[src/rtl/lcd_responder.sv]
// lcd_responder: receive-side HD44780-subset model driven by the bit-banged LCD register word.
//   clk_i        system clock
//   rst_i        synchronous active-high reset; also starts a DDRAM fill
//   lcd_i        LCD register word: [31] ON, [10] EN, [9] RS, [8] RW, [7:0] DATA
//   rd_addr_i    DDRAM debug read address in LCD address space
//   rd_data_o    DDRAM byte at rd_addr_i, one cycle later
//   lcd_rdata_o  {busy, AC} while RW is driven high, else 0
//   busy_o       an operation (exec countdown or clear sweep) is in progress
//   disp_on_o    display-on bit
//   ac_o         address counter
//   wr_strobe_o  one-cycle pulse per DDRAM data write
//   err_o        sticky: a strobe arrived while busy
module lcd_responder #(
    parameter int         EXEC_CYCLES = 4,
    parameter int         HOME_CYCLES = 16,
    parameter logic [7:0] FILL_CHAR   = 8'h20
) (
    input  logic        clk_i,
    input  logic        rst_i,
    input  logic [31:0] lcd_i,
    input  logic [6:0]  rd_addr_i,
    output logic [7:0]  rd_data_o,
    output logic [7:0]  lcd_rdata_o,
    output logic        busy_o,
    output logic        disp_on_o,
    output logic [6:0]  ac_o,
    output logic        wr_strobe_o,
    output logic        err_o
);
    typedef enum logic [1:0] {IDLE, EXEC, CLEAR} state_t;

    state_t      state, state_n;
    logic [31:0] lcd_q;
    logic [15:0] cnt, cnt_n;
    logic [6:0]  ac, ac_n, widx;
    logic [7:0]  wdata;
    logic        id, id_n, disp, disp_n, err, err_n, we, wr_n;
    logic [7:0]  mem [0:79];
    logic        unused_bits;

    // line 2 (0x40-0x67) is packed directly after the 40 cells of line 1
    function automatic logic [6:0] to_idx(input logic [6:0] a);
        return a[6] ? {1'b0, a[5:0]} + 7'd40 : a;
    endfunction

    // a column past 0x27 on either line lands at the start of the other line
    function automatic logic [6:0] norm(input logic [6:0] a);
        return (a[5:0] > 6'h27) ? {~a[6], 6'h00} : a;
    endfunction

    function automatic logic [6:0] step(input logic [6:0] a, input logic inc);
        return inc ? (a == 7'h27 ? 7'h40 : a == 7'h67 ? 7'h00 : a + 7'd1)
                   : (a == 7'h00 ? 7'h67 : a == 7'h40 ? 7'h27 : a - 7'd1);
    endfunction

    // EN falling edge on a powered, write-direction word; RW=1 strobes are pure reads
    wire       strobe = lcd_q[10] & ~lcd_i[10] & lcd_q[31] & ~lcd_q[8];
    wire [7:0] dat    = lcd_q[7:0];

    assign unused_bits = ^lcd_q[30:11];
    assign busy_o      = state != IDLE;
    assign ac_o        = ac;
    assign disp_on_o   = disp;
    assign err_o       = err;
    assign lcd_rdata_o = lcd_i[8] ? {busy_o, ac} : 8'h00;

    always_comb begin
        state_n = state;
        cnt_n   = cnt;
        ac_n    = ac;
        id_n    = id;
        disp_n  = disp;
        err_n   = err;
        we      = 1'b0;
        wr_n    = 1'b0;
        widx    = to_idx(ac);
        wdata   = dat;
        case (state)
            IDLE: begin
                if (strobe && (lcd_q[9] || dat != 8'h00)) begin
                    state_n = EXEC;
                    cnt_n   = 16'(EXEC_CYCLES - 1);
                    if (lcd_q[9]) begin
                        we   = 1'b1;
                        wr_n = 1'b1;
                        ac_n = step(ac, id);
                    end else if (dat[7]) begin
                        ac_n = norm(dat[6:0]);
                    end else if (dat[6:4] != 3'b000) begin
                        ac_n = ac;
                    end else if (dat[3]) begin
                        disp_n = dat[2];
                    end else if (dat[2]) begin
                        id_n = dat[1];
                    end else if (dat[1]) begin
                        ac_n  = 7'h00;
                        cnt_n = 16'(HOME_CYCLES - 1);
                    end else begin
                        state_n = CLEAR;
                        cnt_n   = 16'd0;
                    end
                end
            end
            EXEC: begin
                err_n   = err | strobe;
                cnt_n   = cnt - 16'd1;
                state_n = (cnt == 16'd0) ? IDLE : EXEC;
            end
            CLEAR: begin
                err_n = err | strobe;
                we    = 1'b1;
                widx  = cnt[6:0];
                wdata = FILL_CHAR;
                cnt_n = cnt + 16'd1;
                if (cnt == 16'd79) begin
                    state_n = IDLE;
                    ac_n    = 7'h00;
                    id_n    = 1'b1;
                end
            end
            default: state_n = IDLE;
        endcase
    end

    always_ff @(posedge clk_i) begin
        if (rst_i) begin
            state       <= CLEAR;
            cnt         <= 16'd0;
            ac          <= 7'h00;
            id          <= 1'b1;
            disp        <= 1'b0;
            err         <= 1'b0;
            wr_strobe_o <= 1'b0;
            lcd_q       <= 32'h0;
            rd_data_o   <= 8'h00;
        end else begin
            state       <= state_n;
            cnt         <= cnt_n;
            ac          <= ac_n;
            id          <= id_n;
            disp        <= disp_n;
            err         <= err_n;
            wr_strobe_o <= wr_n;
            lcd_q       <= lcd_i;
            rd_data_o   <= (rd_addr_i[5:0] < 6'd40) ? mem[to_idx(rd_addr_i)] : FILL_CHAR;
        end
    end

    always_ff @(posedge clk_i) begin
        if (we && !rst_i) mem[widx] <= wdata;
    end
endmodule
[config.mk]
export PLATFORM = ihp-sg13g2
export DESIGN_NAME = lcd_responder
export DESIGN_NICKNAME = d
export VERILOG_FILES = /design/src/rtl/lcd_responder.sv
export SDC_FILE = /design/constraint.sdc
export NUM_CORES = 1
export LEC_CHECK = 0
export ABC_AREA = 1
export BUFFER_PORTS_ARGS = -buffer_cell sg13g2_buf_4
export CAP_MARGIN = 20
export CORE_ASPECT_RATIO = 0.5
export CORE_UTILIZATION = 30
export DETAILED_ROUTE_END_ITERATION = 7
export PLACE_DENSITY_LB_ADDON = 0.12
export SETUP_SLACK_MARGIN = 0.05
export SLEW_MARGIN = 25
export SYNTH_ARGS = -nofsm -noshare
export SYNTH_HDL_FRONTEND = slang
export SYNTH_SLANG_ARGS = --single-unit
[constraint.sdc]
create_clock -name clk_i -period 2 [get_ports clk_i]
set_clock_uncertainty 0.1 [all_clocks]
set_input_delay 0.1 -clock clk_i [delete_from_list [all_inputs] [get_ports clk_i]]
set_output_delay 0.1 -clock clk_i [all_outputs]
set_load 0.02 [all_outputs]
### After elaboration in Yosys (flattened, before gate mapping)

Memories as Yosys holds them, arrays and structs flattened.
Cells that the tools add are included.

| storage, ports and cells | value |
|---|---|
| output and inout bits | 27 |
| memories kept | 1 |
| input port bits | 41 |
| bits in registers | 69 |
| word-level logic and storage cells | 120 |
| RAM bits | 640 |

| cells by class | value |
|---|---|
| eq/ne operators | 17 |
| $lt $le $gt $ge | 2 |
| multiplexer cells | 52 |
| $add $sub $neg | 6 |
| bitwise logic cells | 12 |
| reduce and logical (&&, ||, !) cells | 20 |

Memories:

| memory | depth | width | read ports | clocked after memory_dff | write ports | RTL line | RTL |
|---|---|---|---|---|---|---|---|
| mem | 80 | 8 | 1 | 0 | 1 | 38 | `logic [7:0] mem [0:79];` |

Operators by type and width:

| operator | number |
|---|---|
| $mux W7 | 17 |
| $pmux W16 S3 | 1 |
| $mux W4 | 6 |
| $add A16 B1 Y16 const B | 1 |
| $eq A16 B7 Y1 const B | 1 |
| $logic_not A16 Y1 | 1 |
| $mux W16 | 1 |
| $mux W2 | 8 |
| $mux W8 | 2 |
| $ne A4 B4 Y1 const B | 4 |
| $sub A16 B1 Y16 const B | 1 |
| $add A6 B6 Y7 const B | 2 |
| $eq A7 B7 Y1 const B | 2 |
| $ne A2 B2 Y1 const B | 7 |
| $pmux W7 S2 | 1 |
| $mux W1 | 12 |
| $not A1 Y1 | 8 |
| $reduce_and A8 Y1 | 1 |
| $reduce_bool A8 Y1 | 1 |
| $add A7 B1 Y7 const B | 1 |
| $eq A7 B6 Y1 const B | 1 |
| $logic_not A7 Y1 | 1 |
| $reduce_and A7 Y1 | 1 |
| $sub A7 B1 Y7 const B | 1 |
| 18 further kinds | 27 |

### Logic depth before layout (Yosys ltp)

Gate-level depths: netlist of the first run.

| logic depth | value |
|---|---|
| depth in word-level cells | 10 |
| depth in mapped cells | 21 |
| mapped depth without buffers | 19 |

### Worst setup path before layout of the first run

No wires, ideal clock.

| path | value |
|---|---|
| kind | reg-to-reg |
| start point | reg state[0] |
| end point | mem mem[24][7] |
| clock period less this slack | 1,664 ps |
| data required time | 1,770 ps |
| slack | 336 ps |
| stages on the path, launching flop included | 16 |
| buffers on the path | 8 |
| setup time | 130 ps |
| data arrival time | 1,433 ps |
| cells stage by stage | dfrbpq_1 -> buf_4 -> inv_4 -> nand2_1 -> buf_8 -> buf_8 -> buf_4 -> o21ai_1 -> buf_2 -> inv_1 -> nor3_1 -> buf_8 -> nand2_1 -> buf_8 -> buf_8 -> o21ai_1 |

| on the way | value |
|---|---|
| word-level cells in the longest chain between the ends | 5 |
| elaborated cells on any way between the ends | 8 |
| classes of those cells | eq/ne (1); mux (5); reduce/logical (2) |

RTL lines:

| what | RTL line | RTL |
|---|---|---|
| start: declaration | 32 | `state_t state, state_n;` |
| start signal: assignment | 137 | `state <= state_n;` |
| $eq A2 B2 Y1 / $logic_not A2 Y1 (equally long branches) | 78 | `case (state)` |
| $pmux W1 S2 | 78 |  |
| $logic_and A1 B1 Y1 | 150 | `if (we && !rst_i) mem[widx] <= wdata;` |
| $mux W1 | 150 |  |
| $mux W1 (not written as such) | 150 |  |
| end: declaration | 38 |  |

Several ways; a longest one is shown, not always the timed one.

### Worst setup path in the final report of the first run

| path | value |
|---|---|
| start point | reg lcd_q[5] |
| end point | mem mem[56][5] |

| on the way | value |
|---|---|
| word-level cells in the longest chain between the ends | 8 |
| elaborated cells on any way between the ends | 9 |
| classes of those cells | mux (5); reduce/logical (4) |

RTL lines:

| what | RTL line | RTL |
|---|---|---|
| start: declaration | 33 | `logic [31:0] lcd_q;` |
| start signal: assignment | 144 | `lcd_q <= lcd_i;` |
| $reduce_bool A8 Y1 | 80 | `if (strobe && (lcd_q[9] \|\| dat != 8'h00)) begin` |
| $logic_or A1 B1 Y1 | 80 |  |
| $logic_and A1 B1 Y1 | 80 |  |
| $mux W1 | 80 |  |
| $pmux W1 S2 | 78 |  |
| $logic_and A1 B1 Y1 | 150 |  |
| $mux W1 | 150 |  |
| $mux W1 (not written as such) | 150 |  |

Several ways; a longest one is shown, not always the timed one.

==> Implementation_results.wiki, run 1 <==
{| class="wikitable"
! Metric !! Value
|-
| Status || complete, but fails checks
|-
| Failing checks || max-fanout violations
|-
| Leading cell types by count after synthesis || sg13g2_o21ai_1, sg13g2_nand2_1, sg13g2_dfrbpq_1, sg13g2_a21oi_1, sg13g2_nand3_1
|-
| Achievable frequency || 0.520 GHz
|-
| Wirelength, routed || 159000 um
|-
| Part of the total power dissipated in sequential elements || 56.7%
|-
| Total internal power || 27.6 mW
|-
| CP Max Fanout || 8
|-
| Post-route non-filler standard cell count || 5383
|-
| Final hold violations || 0
|-
| Clock Latency Late Sink || 0.37 ns
|-
| Leftover overflow at the end of global routing || 0
|-
| Slowest cell delay on critical path || 0.18 ns
|-
| Placeable core region || 0.223 mm^2
|-
| Hold Path Sink || rd_data_o[5]$_SDFF_PP0_
|-
| Boundary Pins || 68
|-
| CTS tree || built
|-
| Starting utilization of the core area || 30.2%
|-
| Antenna violations before repair || 1
|-
| Average wire per cell in the routed design || 29.5 um
|-
| Switching share of total power || 16.7%
|-
| Total half-perimeter wirelength after legalization and detailed placement || 121000 um
|-
| Bufs and invs on worst path || 6
|-
| Count of vias placed by the detailed router || 29900
|-
| Fraction of synthesized cell area taken by the top area cell type || 50.1%
|-
| Sequential fraction of the synthesis area || 50.1%
|-
| Count of buffers from port buffering || 47
|-
| Number of cells on the worst reg-to-reg path || 17
|-
| Path type of the worst min-delay path || in -> reg
|-
| FP Rows || 88
|-
| Post-route DRC || 0
|-
| Global-route wire length before repair || 231000 um
|-
| Cell types occupying the most area after synthesis || sg13g2_dfrbpq_1, sg13g2_o21ai_1, sg13g2_nand2_1, sg13g2_buf_16, sg13g2_buf_8
|-
| Ordered list of cells on the worst path || nor3_2 -> nand3_1 -> nor4_2 -> buf_1 -> nand2_2 -> nand2_2 -> inv_4 -> nand2_2 -> a21oi_2 -> buf_2 -> and2_1 -> buf_8 -> nand2_2 -> buf_8 -> buf_2 -> nand2_1 -> o21ai_1
|-
| Final-report setup violation count || 0
|-
| Number of well-tap cells placed || 0
|-
| Worst endpoint required time || 2.13 ns
|-
| DIE WIDTH || 705 um
|-
| Worst r2r src || lcd_q[5]$_SDFF_PP0_
|-
| Global-route usage over all layers || 7.66%
|-
| Worst supply voltage drop on vdd || 14.9 mV
|-
| CP startpoint kind || flop
|-
| Filler Cell Count || 14300
|-
| Master of the slowest instance on the critical path || sg13g2_dfrbpq_2
|-
| Post-layout min period || 1.92 ns
|-
| Worst Setup End Kind || flop
|-
| Sinks on Clock Net || 689
|-
| Worst R2R End || mem[56][5]$_DFFE_PP_
|-
| Largest buffer count on any clock path || 3
|-
| Die height || 370 um
|-
| Mapped Cells || 4124
|-
| Main flop type after synthesis || sg13g2_dfrbpq_1
|-
| Worst setup slack for register-to-register paths || 0.08 ns
|-
| Psw || 5.55 mW
|-
| Tcrit/Tclk final || 96.2%
|-
| Worst slew slack as a fraction of its limit || 79.1%
|-
| Cell type with the highest aggregate area in the netlist || sg13g2_dfrbpq_1
|-
| Critical path start-end classification || reg -> reg
|-
| Most frequent cell on the critical path || sg13g2_nand2_2
|-
| Post-route ant nets || 0
|-
| Root cell of the clock tree || sg13g2_buf_16
|-
| RSZ-0062 raised after global routing || yes
|-
| Actual transition at the worst max-transition pin || 0.523 ns
|-
| Max_cap viols || 0
|-
| Via count of the first global-routing pass || 31100
|-
| Die footprint || 0.261 mm^2
|-
| Portion of total power attributed to combinational logic || 4.9%
|-
| Power per standard cell area || 397 mW/mm^2
|-
| Clock buffer count from CTS || 104
|-
| Mapped Avg Cell Area || 16.3 um^2
|-
| Routed vias/inst || 5.55
|-
| Final RePlAce weighted congestion || 0.472
|-
| Number of max-fanout violations in the final report || 1
|-
| Final antenna diode count || 0
|-
| Total negative setup slack || 0 ns
|-
| Placed cell count || 5099
|-
| Share of layout cells above drive strength 1 || 22.9%
|-
| Initial DRC count || 1081
|-
| Number of levels the H-tree was split into || 4
|-
| Clock group share of total power || 38.4%
|-
| Tightest hold margin || 0.140 ns
|-
| Pleak || 9140 nW
|-
| Beginning of the worst hold path || rd_addr_i[3]
|-
| Family with the most delay on the worst path || simple AND/OR/NAND/NOR gates
|-
| CP arrival || 2.05 ns
|-
| Router iterations before antenna repair || 5
|-
| Pin count of the biggest net entering global routing || 17
|-
| Number of cells traversed by the worst hold path || 7
|-
| Synth Warn # || 1
|-
| Fin nets || 5415
|-
| Clock edge transition at the registers on the reported setup and hold paths || 0.03 ns
|-
| Number of pins exceeding their max-slew limit in the final report || 0
|-
| FF+latch count, synth || 689
|-
| Unique cell type count in the Yosys netlist || 36
|-
| Cell with the most instances after synthesis || sg13g2_o21ai_1
|-
| Final core utilization || 37.6%
|-
| Post-synth design cell area || 0.0673 mm^2
|-
| Synth-to-layout area growth || 24.3%
|}
## layout make-up
type,instances,area [um^2],area share (%)
Sequential cell,689,33800,40.3
Multi-Input combinational cell,2767,26200,31.3
Timing Repair Buffer,886,12200,14.6
Clock buffer,114,5170,6.18
Tie cell,689,5000,5.97
Inverter,237,1310,1.56
Clock inverter,1,5.44,0.00650
## cell families after synthesis
group,synth area share (%)
compound gates,16.6
flops,50.1
mux,0.916
other cells,0.0108
xor+xnor,0.474
simple gates,18.5
buf+inv,13.3
## power groups by stage
| stage | Sequential (mW) | Combinational, mW | Clock [mW] |
|---|---|---|---|
| 6_report | 18.8 | 1.61 | 12.8 |
| 3_3_place_gp | 19.0 | 1.54 | 0 |
| 3_5_place_dp | 19.0 | 1.54 | 0 |
| 5_1_grt | 18.8 | 1.80 | 13.5 |
| 2_1_floorplan | 19.0 | 0.869 | 0 |
| 4_1_cts | 18.8 | 1.59 | 13.0 |
## routing by layer
metal / up-vias / wire, um / track usage, %
Metal4: 6 / 1820 / 0.0204
Metal5: - / 93 / 0
Metal3: 263 / 79900 / 14.5
Metal1: 16000 / - / -
Metal2: 13600 / 77100 / 16.2
## per-stage QoR
stage               power (mW)  cell area [um^2]  worst slack [ns]
finish                    33.2             83700            0.0752
global route              34.1             83700            -0.108
CTS                       33.4             78600            0.0507
detailed placement        20.5             72700            -0.268
global placement          20.5             72700            -0.253
floorplan                 19.8             72300             0.336
## placed cells by master, fill, tap and decap left out, types with 12 or more instances in the layout
master and count:
sg13g2_a21o_1 16, sg13g2_a21oi_1 275, sg13g2_a221oi_1 12, sg13g2_a22oi_1 57, sg13g2_buf_1 373, sg13g2_buf_16 128
sg13g2_buf_2 126, sg13g2_buf_4 92, sg13g2_buf_8 253, sg13g2_dfrbpq_1 682, sg13g2_dlygate4sd3_1 28, sg13g2_inv_1 232
sg13g2_mux2_1 34, sg13g2_nand2_1 338, sg13g2_nand2_2 600, sg13g2_nand2b_1 147, sg13g2_nand3_1 259, sg13g2_nor2_1 76
sg13g2_nor2b_1 20, sg13g2_nor3_1 20, sg13g2_o21ai_1 847, sg13g2_tiehi 689, sg13g2_xnor2_1 20
## worst min-delay path, stage by stage
cell and delay (ns):
sg13g2_buf_4 0.06, sg13g2_inv_1 0.04, sg13g2_nand2b_1 0.07, sg13g2_nand2_1 0.11, sg13g2_inv_1 0.07, sg13g2_a21oi_1 0.05
sg13g2_a21oi_1 0.06
## state kept, by name (all words and copies together) (netlist names)
register,count
ac_o,7
cnt,16
disp_on_o,1
err_o,1
id,1
lcd_q,12
mem,640
rd_data_o,8
state,2
wr_strobe_o,1
## how the worst max path moves through the flow
stage / to / depth (start not counted) / startpoint / slack, ns
after floorplan: mem[24][7]$_DFFE_PP_ / 15 / state[0]$_SDFFE_PP0P_ / 0.34
after global placement: rd_data_o[2]$_SDFF_PP0_ / 15 / rd_addr_i[0] / -0.25
after detailed placement: mem[41][5]$_DFFE_PP_ / 8 / state[1]$_SDFFE_PP1P_ / -0.27
after CTS: cnt[13]$_SDFFE_PP0P_ / 17 / state[1]$_SDFFE_PP1P_ / 0.05
after global routing: mem[69][0]$_DFFE_PP_ / 17 / lcd_q[5]$_SDFF_PP0_ / -0.11
final: mem[56][5]$_DFFE_PP_ / 17 / lcd_q[5]$_SDFF_PP0_ / 0.08
## what timing repair did
action | 4_1_cts | 5_1_grt
hold buffers | 28 | 0
setup endpoints to repair | 535 | 595
setup buffers | 22 | 123
hold endpoints to repair | 34 | 0
pin swaps | 4 | 11
gates resized for setup | 34 | 782
(Power assumes the default switching activity.)
==> run 2: changes to the inputs <==
clock period = 1.76 ns   (was 2 ns; I/O delays follow)
==> run 2 against run 1 <==
Net effect: the run ends with max-fanout violations, negative setup slack unresolved; worst setup slack got worse by 0.13 ns; cell area increased by 2.8%; register-to-register slack got worse by 0.13 ns; clock-buffer cell count did not move; critical path type unchanged.
==> Implementation_results.wiki, run 2 (same netlist as run 1, synthesis figures left out) <==
{| class="wikitable"
! Metric !! Value
|-
| Status || complete, but fails checks
|-
| Failing checks || max-fanout violations, negative setup slack
|-
| Worst supply voltage drop on vdd || 38.8 mV (+160%)
|-
| Final antenna diode count || 0 (unchanged)
|-
| CP arrival || 1.95 ns (-0.10 ns)
|-
| CP Max Fanout || 8 (unchanged)
|-
| Final core utilization || 38.6% (+1.1 points)
|-
| Filler Cell Count || 14100 (-1.3%)
|-
| Total routed wire length on the Metal2 layer || 81300 um (+5.3%)
|-
| Post-route ant nets || 0 (unchanged)
|-
| Family with the most delay on the worst path || simple AND/OR/NAND/NOR gates
|-
| Max_cap viols || 0 (unchanged)
|-
| Final-report setup violation count || 42 (+42)
|-
| Synth-to-layout area growth || 27.8%
|-
| Achievable frequency || 0.550 GHz (+5.9%)
|-
| Actual transition at the worst max-transition pin || 0.453 ns (-0.0698 ns)
|-
| Antenna violations before repair || 0 (-1)
|-
| Root cell of the clock tree || sg13g2_buf_16
|-
| Pin count of the biggest net entering global routing || 17 (unchanged)
|-
| Path type of the worst min-delay path || in -> reg
|-
| Register with the most flip-flops || mem
|-
| Number of well-tap cells placed || 0 (unchanged)
|-
| Initial DRC count || 1201 (+11%)
|-
| Via count of the first global-routing pass || 32100 (+3.0%)
|-
| Count of buffers from port buffering || 47 (unchanged)
|-
| Post-route DRC || 0 (unchanged)
|-
| WL Metal4 || 1420 um (-22%)
|-
| Critical path start-end classification || reg -> reg
|-
| Worst slew slack as a fraction of its limit || 81.9% (+2.8 points)
|-
| Fin nets || 5488 (+1.3%)
|-
| Placed cell count || 5242 (+2.8%)
|-
| Global-route wire length before repair || 241000 um (+4.4%)
|-
| Most frequent cell on the critical path || sg13g2_nand2_2
|-
| Starting utilization of the core area || 30.2% (unchanged)
|-
| Count of vias placed by the detailed router || 30400 (+1.7%)
|-
| Leftover overflow at the end of global routing || 0 (unchanged)
|-
| Placeable core region || 0.223 mm^2 (unchanged)
|-
| Largest buffer count on any clock path || 3 (unchanged)
|-
| Power per standard cell area || 439 mW/mm^2 (+11%)
|-
| Most common library cell in the layout ignoring fill and taps || sg13g2_o21ai_1
|-
| Post-layout min period || 1.82 ns (-0.107 ns)
|-
| Clock Latency Late Sink || 0.37 ns (about the same)
|-
| Registers with the most flip-flops || mem x640, cnt x16, lcd_q x12
|-
| Total half-perimeter wirelength after legalization and detailed placement || 127000 um (+5.1%)
|-
| Worst setup slack after placement || -0.327 ns (-0.0594 ns)
|-
| Share of layout cells above drive strength 1 || 25.4% (+2.5 points)
|-
| Wirelength, routed || 165000 um (+4.1%)
|-
| Sinks on Clock Net || 689 (unchanged)
|-
| Ordered list of cells on the worst path || nor3_2 -> nand3_1 -> nor4_2 -> nand2_2 -> nand2_2 -> inv_4 -> nand2_2 -> a21oi_2 -> buf_8 -> nand3_1 -> buf_2 -> nor2b_2 -> buf_8 -> buf_1 -> nand2_2 -> buf_2 -> nand2_1 -> o21ai_1
|-
| Number of max-fanout violations in the final report || 1 (unchanged)
|-
| Clock buffer count from CTS || 104 (unchanged)
|-
| Tightest hold margin || 0.144 ns (+0.00464 ns)
|-
| Setup WS post-layout || -0.0579 ns (-0.133 ns)
|-
| Global-route usage over all layers || 8.03% (+0.37 points)
|-
| Routed vias/inst || 5.57 (+0.34%)
|-
| Pleak || 9060 nW (-0.91%)
|-
| Final hold violations || 0 (unchanged)
|-
| Number of levels the H-tree was split into || 4 (unchanged)
|-
| RSZ-0062 raised after global routing || yes
|-
| Master of the slowest instance on the critical path || sg13g2_dfrbpq_2
|-
| Die footprint || 0.261 mm^2 (unchanged)
|-
| Average wire per cell in the routed design || 30.3 um (+2.7%)
|-
| Worst Setup End Kind || flop
|-
| CTS tree || built
|-
| DIE WIDTH || 705 um (unchanged)
|-
| Final RePlAce weighted congestion || 0.483 (+2.4%)
|-
| Worst endpoint required time || 1.90 ns (-0.23 ns)
|-
| Post-route non-filler standard cell count || 5456 (+1.4%)
|-
| Clock edge transition at the registers on the reported setup and hold paths || 0.03 ns (about the same)
|-
| Most frequent cells in the layout || sg13g2_o21ai_1, sg13g2_tiehi, sg13g2_dfrbpq_1
|-
| Tcrit/Tclk final || 103% (+7.1 points)
|-
| Number of pins exceeding their max-slew limit in the final report || 0 (unchanged)
|-
| Slowest cell delay on critical path || 0.18 ns (about the same)
|-
| Die height || 370 um (unchanged)
|-
| CP startpoint kind || flop
|-
| Total power consumption of the routed design || 37.8 mW (+14%)
|-
| Bufs and invs on worst path || 6 (unchanged)
|-
| Metal3 wire length || 82700 um (+3.6%)
|-
| Router iterations before antenna repair || 5 (unchanged)
|-
| Flip-flop count of the largest register, all copies and words added || 640 (unchanged)
|-
| Boundary Pins || 68 (unchanged)
|-
| FP Rows || 88 (unchanged)
|-
| Worst setup slack for register-to-register paths || -0.06 ns (-0.13 ns)
|}
==> run 2: changes by cell type in the layout (fill, tap and decap cells not counted), moves of 7 or more <==
| cell | delta |
|---|---|
| sg13g2_nor2_1 | -7 |
| sg13g2_buf_1 | -16 |
| sg13g2_buf_2 | +21 |
| sg13g2_buf_16 | +18 |
| sg13g2_nand2_1 | -47 |
| sg13g2_nor2_2 | +7 |
| sg13g2_dlygate4sd3_1 | -10 |
| sg13g2_nand2_2 | +47 |
| sg13g2_buf_8 | +59 |
==> run 2: timing repair <==
| action | in CTS | in global routing |
|---|---|---|
| setup endpoints to repair | 646 | 661 |
| endpoints found under the hold margin | 21 | 0 |
| resized for setup | 209 | 513 |
| pin swaps | 16 | 25 |
| setup buffers | 46 | 47 |
| hold buffers | 18 | 0 |
==> run 2: final timing paths <==
| path | startpoint | end | depth (start not counted) |
|---|---|---|---|
| setup / recovery | lcd_q[5]$_SDFF_PP0_ | mem[69][0]$_DFFE_PP_ | 18 |
| hold reg to reg | mem[76][7]$_DFFE_PP_ | mem[76][7]$_DFFE_PP_ | 2 |
| hold / removal | rd_addr_i[4] | rd_data_o[5]$_SDFF_PP0_ | 6 |
| setup reg to reg | lcd_q[5]$_SDFF_PP0_ | mem[69][0]$_DFFE_PP_ | 18 |
==> run 2: final cells by class <==
cell class | count | area, um^2 | area share, %
Sequential cell | 689 | 33800 | 39.2
Multi-Input combinational cell | 2767 | 26400 | 30.7
Timing Repair Buffer | 959 | 14400 | 16.7
Clock buffer | 114 | 5170 | 6.01
Tie cell | 689 | 5000 | 5.81
Inverter | 237 | 1310 | 1.52
Clock inverter | 1 | 5.44 | 0.00633
==> run 2: per-layer routing <==
metal | global-route usage, % | share of wire, % | vias to the layer above
Metal3 | 15.1 | 50 | 247
Metal5 | 0 | 0 | -
Metal4 | 0.0298 | 0.86 | 0
Metal1 | - | - | 16200
Metal2 | 17.1 | 49 | 14000
==> run 2: stage by stage <==
| stage | instance area, um^2 | setup TNS [ns] |
|---|---|---|
| floorplan | 72300 | 0 |
| global placement | 76100 | -8.06 |
| detailed placement | 76100 | -20.31 |
| CTS | 83100 | -15.27 |
| global route | 86100 | -99.90 |
| finish | 86100 | -0.810 |
==> run 2: power by group <==
part / switching, mW / total (mW) / internal [mW]
logic: 1.19 / 1.94 / 0.742
registers: 0.0587 / 21.4 / 21.4
clock network: 5.06 / 14.5 / 9.40
==> run 2: worst min-delay path: cells and delay by family <==
kind,cells,cell delay (ns)
AOI/OAI and AO/OA,2,0.12
buffers and inverters,2,0.13
and+or+nand+nor,2,0.21
==> run 3: changes to the inputs <==
REMOVE_ABC_BUFFERS = 1   (was unset)
==> run 3 against run 2 <==
Net effect: critical path type unchanged; combinational power rose by 2%; non-clock buffer count rose by 13; critical endpoint is now mem[38][1]$_DFFE_PP_; the flow still finishes with violations (max-fanout violations, negative setup slack); via count barely moved; wire length fell by 0.11%; worst setup slack got worse by 0.042 ns; cell area fell by 1.2%.
==> Implementation_results.wiki, run 3 (same netlist as run 1, synthesis figures left out) <==
{| class="wikitable"
! Metric !! Value
|-
| Leftover overflow at the end of global routing || 0 (unchanged)
|-
| Most common library cell in the layout ignoring fill and taps || sg13g2_o21ai_1
|-
| Post-route DRC || 0 (unchanged)
|-
| FP Rows || 88 (unchanged)
|-
| Clock Latency Late Sink || 0.36 ns (about the same)
|-
| Flip-flop count of the largest register, all copies and words added || 640 (unchanged)
|-
| CP arrival || 1.98 ns (+0.03 ns)
|-
| Pleak || 9090 nW (+0.42%)
|-
| Antenna violations before repair || 0 (unchanged)
|-
| Ordered list of cells on the worst path || nor3_2 -> nand3_1 -> nor4_2 -> nand2_2 -> nand2_2 -> inv_4 -> nand2_2 -> a21oi_2 -> nand3_1 -> buf_4 -> buf_1 -> nor2b_2 -> buf_8 -> nand2_2 -> buf_8 -> nand2_2 -> o21ai_1
|-
| Final hold violations || 0 (unchanged)
|-
| Metal4 Usage GRT || 0.0580% (+0.028 points)
|-
| Most frequent cells in the layout || sg13g2_o21ai_1, sg13g2_tiehi, sg13g2_dfrbpq_1
|-
| Placeable core region || 0.223 mm^2 (unchanged)
|-
| Grt Metal2 use || 17.3% (+0.24 points)
|-
| Total power consumption of the routed design || 37.8 mW (about the same)
|-
| Die footprint || 0.261 mm^2 (unchanged)
|-
| Clock buffer count from CTS || 104 (unchanged)
|-
| Root cell of the clock tree || sg13g2_buf_16
|-
| Sinks on Clock Net || 689 (unchanged)
|-
| Tcrit/Tclk final || 106% (+2.4 points)
|-
| Actual transition at the worst max-transition pin || 0.336 ns (-0.117 ns)
|-
| Final antenna diode count || 0 (unchanged)
|-
| Tightest hold margin || 0.153 ns (+0.00906 ns)
|-
| Worst endpoint required time || 1.89 ns (about the same)
|-
| Metal3 wire length || 82500 um (-0.34%)
|-
| Filler Cell Count || 14200 (+0.76%)
|-
| Worst Setup End Kind || flop
|-
| Number of max-fanout violations in the final report || 1 (unchanged)
|-
| Router iterations before antenna repair || 5 (unchanged)
|-
| Global-route wire length before repair || 241000 um (about the same)
|-
| DIE WIDTH || 705 um (unchanged)
|-
| Achievable frequency || 0.538 GHz (-2.3%)
|-
| Die height || 370 um (unchanged)
|-
| Area occupied by multi-input gates || 0.0258 mm^2 (-2.2%)
|-
| Total half-perimeter wirelength after legalization and detailed placement || 126000 um (-0.37%)
|-
| Area taken by flip-flops and latches || 0.0338 mm^2 (unchanged)
|-
| Worst supply voltage drop on vdd || 26.7 mV (-31%)
|-
| Worst slew slack as a fraction of its limit || 86.6% (+4.7 points)
|-
| Global-route usage over all layers || 8.05% (+0.019 points)
|-
| Registers with the most flip-flops || mem x640, cnt x16, lcd_q x12
|-
| Number of pins exceeding their max-slew limit in the final report || 0 (unchanged)
|-
| Power per standard cell area || 445 mW/mm^2 (+1.3%)
|-
| Wirelength, routed || 165000 um (-0.11%)
|-
| Setup WS post-layout || -0.0999 ns (-0.0419 ns)
|-
| Register with the most flip-flops || mem
|-
| Largest buffer count on any clock path || 3 (unchanged)
|-
| Via count of the first global-routing pass || 31900 (-0.57%)
|-
| Routed vias/inst || 5.55 (-0.33%)
|-
| Average wire per cell in the routed design || 30.2 um (-0.35%)
|-
| Number of levels the H-tree was split into || 4 (unchanged)
|-
| Most frequent cell on the critical path || sg13g2_nand2_2
|-
| Slowest cell delay on critical path || 0.18 ns (about the same)
|-
| Fin nets || 5501 (+0.24%)
|-
| Most used routing layer in global routing || Metal2
|-
| Count of vias placed by the detailed router || 30400 (-0.092%)
|-
| Starting utilization of the core area || 30.2% (unchanged)
|-
| Total negative setup slack || -14.74 ns (-13.93 ns)
|-
| Path type of the worst min-delay path || in -> reg
|-
| Post-route ant nets || 0 (unchanged)
|-
| Post-layout min period || 1.86 ns (+0.0419 ns)
|-
| Post-detailed-placement cell area || 0.0758 mm^2 (-0.41%)
|-
| CP Max Fanout || 8 (unchanged)
|-
| Number of well-tap cells placed || 0 (unchanged)
|-
| Final-report setup violation count || 371 (+780%)
|-
| Bufs and invs on worst path || 5 (-1)
|-
| Final RePlAce weighted congestion || 0.471 (-2.6%)
|-
| Status || complete, but fails checks
|-
| Share of layout cells above drive strength 1 || 22.3% (-3.0 points)
|-
| Pin count of the biggest net entering global routing || 17 (unchanged)
|-
| Failing checks || max-fanout violations, negative setup slack
|-
| Max_cap viols || 0 (unchanged)
|-
| Count of buffers from port buffering || 47 (unchanged)
|-
| Worst setup slack after placement || -0.495 ns (-0.168 ns)
|-
| Routing usage on Metal3 || 14.9% (-0.20 points)
|-
| CP startpoint kind || flop
|-
| Clock edge transition at the registers on the reported setup and hold paths || 0.02 ns (about the same)
|-
| Synth-to-layout area growth || 26.3%
|-
| CTS tree || built
|-
| Family with the most delay on the worst path || simple AND/OR/NAND/NOR gates
|-
| Master of the slowest instance on the critical path || sg13g2_dfrbpq_2
|-
| WL Metal4 || 2240 um (+58%)
|-
| RSZ-0062 raised after global routing || yes
|-
| Initial DRC count || 1121 (-6.7%)
|-
| Total routed wire length on the Metal2 layer || 80300 um (-1.2%)
|-
| Critical path start-end classification || reg -> reg
|-
| Boundary Pins || 68 (unchanged)
|-
| Post-route cell area || 0.0851 mm^2 (-1.2%)
|}
[run 3: metrics by stage]
| step | instances | util, % |
|---|---|---|
| final | 5469 | 38.2 |
| after global routing | 5469 | 38.2 |
| after CTS | 5454 | 38.0 |
| after detailed placement | 5254 | 34.0 |
| after global placement | 5253 | 34.0 |
| after floorplan | 4382 | - |
[run 3: final timing paths]
check | start | to | slack [ns] | cells after the start
max reg2reg | lcd_q[5]$_SDFF_PP0_ | mem[38][1]$_DFFE_PP_ | -0.1 | 17
min | lcd_i[1] | lcd_q[1]$_SDFF_PP0_ | 0.15 | 3
max | lcd_q[5]$_SDFF_PP0_ | mem[38][1]$_DFFE_PP_ | -0.1 | 17
min reg2reg | mem[71][2]$_DFFE_PP_ | mem[71][2]$_DFFE_PP_ | 0.18 | 2
[run 3: what timing repair did]
action | in CTS | in global routing
hold buffers | 15 | 0
setup endpoints to repair | 634 | 661
resized for setup | 490 | 75
pin swaps | 30 | 34
setup buffers | 71 | 17
hold endpoints to repair | 25 | 0
[run 3: metal layers]
metal | vias up | share of wire [%]
Metal5 | - | 0.17
Metal3 | 341 | 50
Metal2 | 13800 | 49
Metal4 | 6 | 1.4
Metal1 | 16200 | -
[run 3: worst register-to-register path, delay by kind of cell, from the launching register on]
family	cells	stage delay, ns
AND/OR/NAND/NOR	10	0.84
AO/OA/AOI/OAI	2	0.15
flip-flops	1	0.18
buffers and inverters	5	0.44
[run 3: final cells by class]
| cell class | instances | area share [%] |
|---|---|---|
| repair buffers | 972 | 16.4 |
| tie cells | 689 | 5.88 |
| clock inverters | 1 | 0.00640 |
| multi-input cells | 2767 | 30.4 |
| clock buffers | 114 | 6.08 |
| inverters | 237 | 1.54 |
| flip-flops and latches | 689 | 39.7 |
[run 3: where the power goes]
part           internal, mW  total, mW  switching [mW]
clock                  9.40       14.5            5.05
combinational         0.760       1.98            1.22
sequential             21.4       21.4          0.0513
total                  31.5       37.8            6.33
